===== config.mk =====
export PLATFORM = ihp-sg13g2
export DESIGN_NAME = pc_gen_flat
export DESIGN_NICKNAME = d
export VERILOG_FILES = /design/src/rtl/pc_gen_if.sv /design/src/rtl/pc_gen.sv /design/src/flat_wrapper.sv
export SDC_FILE = /design/constraint.sdc
export NUM_CORES = 1
export LEC_CHECK = 0
export BUFFER_PORTS_ARGS = -buffer_cell sg13g2_buf_2
export CORE_ASPECT_RATIO = 0.9
export CORE_MARGIN = 20
export CORE_UTILIZATION = 45
export CTS_CLUSTER_DIAMETER = 120
export DETAILED_ROUTE_END_ITERATION = 6
export MAX_ROUTING_LAYER = Metal4
export PLACE_DENSITY = 0.63
export SYNTH_ARGS = -nofsm -noshare
export SYNTH_HDL_FRONTEND = slang
export SYNTH_SLANG_ARGS = --single-unit

===== constraint.sdc =====
create_clock -name clk_i -period 2.7 [get_ports clk_i]
set_input_delay 0.135 -clock clk_i [delete_from_list [all_inputs] [get_ports clk_i]]
set_output_delay 0.135 -clock clk_i [all_outputs]
set_load 0.02 [all_outputs]

===== src/rtl/pc_gen_if.sv =====
// Fetch-control bundle between the IF-stage controller (master) and the PC generator (slave).
interface pc_gen_if #(
  parameter int XLEN = 32
);

  logic            start_i;
  logic            halt_i;
  logic            pc_write_i;
  logic            redirect_i;
  logic [XLEN-1:0] redirect_pc_i;
  logic            trap_i;
  logic            call_i;
  logic            ret_i;
  logic [XLEN-1:0] pc_o;
  logic            pc_valid_o;
  logic            ras_empty_o;
  logic            ras_full_o;
  logic [1:0]      state_o;

  modport master (
    output start_i, halt_i, pc_write_i, redirect_i, redirect_pc_i,
    output trap_i, call_i, ret_i,
    input  pc_o, pc_valid_o, ras_empty_o, ras_full_o, state_o
  );

  modport slave (
    input  start_i, halt_i, pc_write_i, redirect_i, redirect_pc_i,
    input  trap_i, call_i, ret_i,
    output pc_o, pc_valid_o, ras_empty_o, ras_full_o, state_o
  );

endinterface


===== src/rtl/pc_gen.sv =====
// Program-counter generator: IDLE/RUN/HALT run control, prioritised next-PC
// selection and a circular return-address stack for call/return prediction.
module pc_gen #(
  parameter int              XLEN      = 32,
  parameter logic [XLEN-1:0] RESET_VEC = 32'h0000_0000,
  parameter logic [XLEN-1:0] TRAP_VEC  = 32'h0000_0100,
  parameter int              INC       = 4,
  parameter int              RAS_DEPTH = 4
) (
  input  logic     clk_i,
  input  logic     rst_n_i,
  pc_gen_if.slave  bus
);

  localparam int PTR_W = $clog2(RAS_DEPTH);
  localparam int CNT_W = PTR_W + 1;

  typedef enum logic [1:0] {
    IDLE = 2'b00,
    RUN  = 2'b01,
    HALT = 2'b10
  } state_t;

  state_t            state_q, state_d;
  logic [XLEN-1:0]   pc_q, pc_d, pc_inc;
  logic [PTR_W-1:0]  top_q, top_d;
  logic [CNT_W-1:0]  cnt_q, cnt_d;
  logic [XLEN-1:0]   ras_mem [RAS_DEPTH];
  logic              ras_we;
  logic [PTR_W-1:0]  ras_waddr;
  logic              ras_empty, ras_full;

  assign pc_inc    = pc_q + XLEN'(INC);
  assign ras_empty = (cnt_q == '0);
  assign ras_full  = (cnt_q == CNT_W'(RAS_DEPTH));

  always_ff @(posedge clk_i or negedge rst_n_i) begin
    if (!rst_n_i) begin
      state_q <= IDLE;
      pc_q    <= RESET_VEC;
      top_q   <= '0;
      cnt_q   <= '0;
    end else begin
      state_q <= state_d;
      pc_q    <= pc_d;
      top_q   <= top_d;
      cnt_q   <= cnt_d;
    end
  end

  // Stack contents need no reset: a zero count makes every entry unreachable.
  always_ff @(posedge clk_i) begin
    if (ras_we) begin
      ras_mem[ras_waddr] <= pc_inc;
    end
  end

  always_comb begin
    state_d   = state_q;
    pc_d      = pc_q;
    top_d     = top_q;
    cnt_d     = cnt_q;
    ras_we    = 1'b0;
    ras_waddr = top_q;

    case (state_q)
      IDLE: begin
        pc_d = RESET_VEC;
        if (bus.start_i) begin
          state_d = RUN;
        end
      end

      RUN: begin
        if (bus.trap_i) begin
          pc_d  = TRAP_VEC;
          cnt_d = '0;
        end else if (bus.halt_i) begin
          state_d = HALT;
        end else if (bus.redirect_i) begin
          pc_d = bus.redirect_pc_i;
        end else if (bus.pc_write_i) begin
          if (bus.ret_i && !ras_empty) begin
            pc_d = ras_mem[top_q];
            // A call paired with a return rewrites the popped slot in place.
            if (bus.call_i) begin
              ras_we    = 1'b1;
              ras_waddr = top_q;
            end else begin
              top_d = top_q - PTR_W'(1);
              cnt_d = cnt_q - CNT_W'(1);
            end
          end else begin
            pc_d = pc_inc;
            if (bus.call_i) begin
              ras_we    = 1'b1;
              ras_waddr = top_q + PTR_W'(1);
              top_d     = top_q + PTR_W'(1);
              if (!ras_full) begin
                cnt_d = cnt_q + CNT_W'(1);
              end
            end
          end
        end
      end

      HALT: begin
        if (bus.trap_i) begin
          state_d = RUN;
          pc_d    = TRAP_VEC;
          cnt_d   = '0;
        end else if (bus.start_i) begin
          state_d = RUN;
        end
      end

      default: begin
        state_d = IDLE;
        pc_d    = RESET_VEC;
      end
    endcase
  end

  assign bus.pc_o        = pc_q;
  assign bus.pc_valid_o  = (state_q == RUN);
  assign bus.ras_empty_o = ras_empty;
  assign bus.ras_full_o  = ras_full;
  assign bus.state_o     = state_q;

endmodule

===== src/flat_wrapper.sv =====
// flat-port wrapper written by rule: the top's interface ports become plain ports
module pc_gen_flat 
#(
  parameter int              XLEN      = 32,
  parameter logic [XLEN-1:0] RESET_VEC = 32'h0000_0000,
  parameter logic [XLEN-1:0] TRAP_VEC  = 32'h0000_0100,
  parameter int              INC       = 4,
  parameter int              RAS_DEPTH = 4
)
  (clk_i, rst_n_i, bus_start_i, bus_halt_i, bus_pc_write_i, bus_redirect_i, bus_redirect_pc_i, bus_trap_i, bus_call_i, bus_ret_i, bus_pc_o, bus_pc_valid_o, bus_ras_empty_o, bus_ras_full_o, bus_state_o);
  pc_gen_if #(.XLEN(XLEN)) bus_i ();
  input  logic clk_i;
  input  logic rst_n_i;
  input wire logic [$bits(bus_i.start_i)-1:0] bus_start_i;
  input wire logic [$bits(bus_i.halt_i)-1:0] bus_halt_i;
  input wire logic [$bits(bus_i.pc_write_i)-1:0] bus_pc_write_i;
  input wire logic [$bits(bus_i.redirect_i)-1:0] bus_redirect_i;
  input wire logic [$bits(bus_i.redirect_pc_i)-1:0] bus_redirect_pc_i;
  input wire logic [$bits(bus_i.trap_i)-1:0] bus_trap_i;
  input wire logic [$bits(bus_i.call_i)-1:0] bus_call_i;
  input wire logic [$bits(bus_i.ret_i)-1:0] bus_ret_i;
  output wire logic [$bits(bus_i.pc_o)-1:0] bus_pc_o;
  output wire logic [$bits(bus_i.pc_valid_o)-1:0] bus_pc_valid_o;
  output wire logic [$bits(bus_i.ras_empty_o)-1:0] bus_ras_empty_o;
  output wire logic [$bits(bus_i.ras_full_o)-1:0] bus_ras_full_o;
  output wire logic [$bits(bus_i.state_o)-1:0] bus_state_o;
  assign bus_i.start_i = bus_start_i;
  assign bus_i.halt_i = bus_halt_i;
  assign bus_i.pc_write_i = bus_pc_write_i;
  assign bus_i.redirect_i = bus_redirect_i;
  assign bus_i.redirect_pc_i = bus_redirect_pc_i;
  assign bus_i.trap_i = bus_trap_i;
  assign bus_i.call_i = bus_call_i;
  assign bus_i.ret_i = bus_ret_i;
  assign bus_pc_o = bus_i.pc_o;
  assign bus_pc_valid_o = bus_i.pc_valid_o;
  assign bus_ras_empty_o = bus_i.ras_empty_o;
  assign bus_ras_full_o = bus_i.ras_full_o;
  assign bus_state_o = bus_i.state_o;
  pc_gen #(.XLEN(XLEN), .RESET_VEC(RESET_VEC), .TRAP_VEC(TRAP_VEC), .INC(INC), .RAS_DEPTH(RAS_DEPTH)) u_core (.clk_i(clk_i), .rst_n_i(rst_n_i), .bus(bus_i));
endmodule

==> impl_metrics.toml <==
[outcome]
status = "complete, but fails checks"
violations = "fanout limit"

[setup_path]
endpoint_kind = "register"
crit_start = "u_core.bus.pc_o[3]"
crit_slowest_cell = "nor4_1"
crit_path_max_fanout = 8
path_buf_inv = 1
crit_family = "simple AND/OR/NAND/NOR gates"
critPathCapture = "u_core.ras_mem[1][26]"
critPathMaxStageDelay_ps = 370
crit_cells = 6
crit_chain = "and4_1 -> nand4_1 -> buf_1 -> nor4_1 -> xnor2_1 -> mux2_1"
cp.required_ps = 2960
crit_type = "reg -> reg"
r2r-start = "u_core.bus.pc_o[3]"
start_kind = "register"
worstPathArrival_ps = 2200
r2r-end = "u_core.ras_mem[1][26]"
ff2ff_path_depth = 6
timing.reg2reg.setup_slack_ps = 760

[floorplanning]
tap_cells = 0
die-height_um = 218
dieArea_sq_um = 51600
fp.dieW_um = 237
core_sq_um = 34200
start_util_pct = 46.1
rows = 46
pin_count = 78

[sta]
clock_skew_ps = 5.69
setup_violations = 0
rsz0062_at_grt = "no"
finalCritPeriodShare_pct = 71.9
fmax_ghz = 0.515
period_needed_ps = 1940
slew_violations = 0
hold_viol_final = 0
worst_slew_pin_slew_ps = 552
timing.setup.tns_ps = 0
slew_headroom_pct = 78.0
drv_fanout = 1
fin_ws_ps = 758
holdWs_ps = 19.2

[placed_design]
post-place-ws_ps = 793
placed_area_sq_um = 17300
dp_cells = 1046
place.gp.congestion = 0.622
hpwl_mm = 24.4
port_buffers = 77

[power]
power_mw = 8.60
p_per_area_nw_per_um2 = 451
ir_drop_mv = 7.58
leakagePower_nw = 1060

[synth]
synth_top_cells_by_area = "dfrbpq_1, mux4_1, o21ai_1, mux2_1, a21oi_1"
synth_top_area_cell = "dfrbpq_1"
ys_ff_latch = 167
avgSynthCellArea_sq_um = 18.7
synth_top_area_share_pct = 51.9
synthMuxAreaShare_pct = 13.7
synth-compound-area-share_pct = 12.7
synth_flop_cell = "dfrbpq_1"
ys_types = 35
synth-seq-area-share_pct = 51.9
synth_comb_area_leader = "multiplexers"
syn_inst = 844
synth-simple-area-share_pct = 13.6
netlist_area_sq_um = 15800
synth-xor-area-share_pct = 2.95
yosys_warnings = 1

[clock_network]
cts-buffers-inserted = 49
h-tree-depth = 5
cts_root_buffer = "buf_8"
cts_tree = "done"
clkTransAtPathRegs_ps = 30
cts.sinks = 167
cts_buffer_depth = 3
clock_latency_ps = 370

[run]
cap_violations = 0

[detailed_routing]
via_per_inst = 6.10
wl_per_cell_um = 28.8
drtAntennaViolNets = 0
routed_wl_mm = 32.1
drt_first_pass_iters = 4
drtIter0Drc = 286
num_vias = 6803
drc = 0

[global_routing]
grt_max_degree = 17
grt_antenna_before_repair = 0
overflow = 0
grt_pass1_vias = 7109
grtUsageTotal_pct = 11.3
grt_first_pass_wirelength_mm = 49.1

[finish]
fin_cells = 1115
final_nets = 1151
drive_above_1_share_pct = 11.9
finish.utilization_pct = 55.6
nFillCells = 1857
syn2layout_area_growth_pct = 20.7
final_cell_area_sq_um = 19000
insertedDiodeCount = 0

[hold_path]
hold_path_class = "in -> reg"
holdPathStages = 4
flip-flops by register name (all words and copies together) (netlist names):
signal              cells
u_core.ras_mem        128
u_core.bus.pc_o        32
u_core.cnt_q            3
u_core.bus.state_o      2
u_core.top_q            2
what timing repair did:
item | 4_1_cts | 5_1_grt
setup endpoints to repair | 0 | 0
gates resized for setup | 0 | 0
setup buffers | 0 | 0
hold endpoints to repair | 17 | 0
hold buffers | 13 | 0
per-layer routing:
layer	routed length, um	global-route usage, %	vias to the layer above
Metal2	16900	19.2	3166
Metal4	310	0	0
Metal1	-	-	3556
Metal3	14900	14.1	81
Metal5	0	-	-
tightest hold or removal path: cells and delay by family:
| family | cells | cell delay (ps) |
|---|---|---|
| xor gates and xnor gates | 1 | 50 |
| and+or+nand+nor | 2 | 110 |
| buffers and inverters | 1 | 70 |
placed cells by master, fill, tap and decap left out, drive strengths merged:
master,Yosys,final
and4,5,5
nor4,10,10
buf,77,201
o21ai,106,106
dlygate4sd3,0,13
a21oi,81,81
nand3b,5,5
a22oi,5,5
tiehi,1,128
nor3,20,20
inv,26,33
mux2,52,52
nand2,76,76
a21o,9,9
nand2b,8,8
or4,2,2
nor2,65,65
a221oi,9,9
or2,3,3
nand3,14,14
and3,5,5
mux4,32,32
dfrbpq,167,167
or3,5,5
xnor2,24,24
nand4,11,11
xor2,8,8
nor2b,3,3
and2,15,15
cell families (layout without fill, tap and decap cells):
group | after synthesis | after routing
other | 1 | 128
buffers and inverters | 103 | 247
and+or+nand+nor | 247 | 247
muxes | 84 | 84
AOI/OAI and AO/OA | 210 | 210
DFF | 167 | 167
xor gates and xnor gates | 32 | 32
cells in the mapped netlist (all sizes together), types with 5 or more instances:
cell and count:
dfrbpq 167, o21ai 106, a21oi 81, buf 77, nand2 76, nor2 65, mux2 52, mux4 32
inv 26, xnor2 24, nor3 20, and2 15, nand3 14, nand4 11, nor4 10, a21o 9
a221oi 9, nand2b 8, xor2 8, a22oi 5, and3 5, and4 5, nand3b 5, or3 5
where the power goes:
part,internal (mW),switching (mW),total (mW)
clock network,1.76,0.825,2.59
logic,0.906,0.828,1.73
registers,4.04,0.234,4.27
total,6.71,1.89,8.60
area by class of cell:
class	count	area (sq um)	share of cell area, %
Timing Repair Buffer	165	1480	7.75
Sequential cell	167	8180	43.0
Clock buffer	49	1500	7.90
Inverter	26	142	0.743
Tie cell	128	929	4.88
Clock inverter	7	38.1	0.200
Multi-Input combinational cell	573	6770	35.6
worst min-delay path by stage:
| stage | endpoint | slack [ps] | start |
|---|---|---|---|
| finish | u_core.top_q[1] | 20 | bus_trap_i |
| global route | u_core.bus.state_o[0] | 8 | bus_halt_i |
| CTS | u_core.top_q[1] | 0.04 | bus_trap_i |
| detailed placement | u_core.ras_mem[3][30] | 280 | u_core.ras_mem[3][30] |
| global placement | u_core.ras_mem[3][17] | 270 | u_core.ras_mem[3][17] |
| floorplan | u_core.bus.pc_o[0] | 230 | rst_n_i |
No activity file was read; power rests on OpenSTA's default activity.
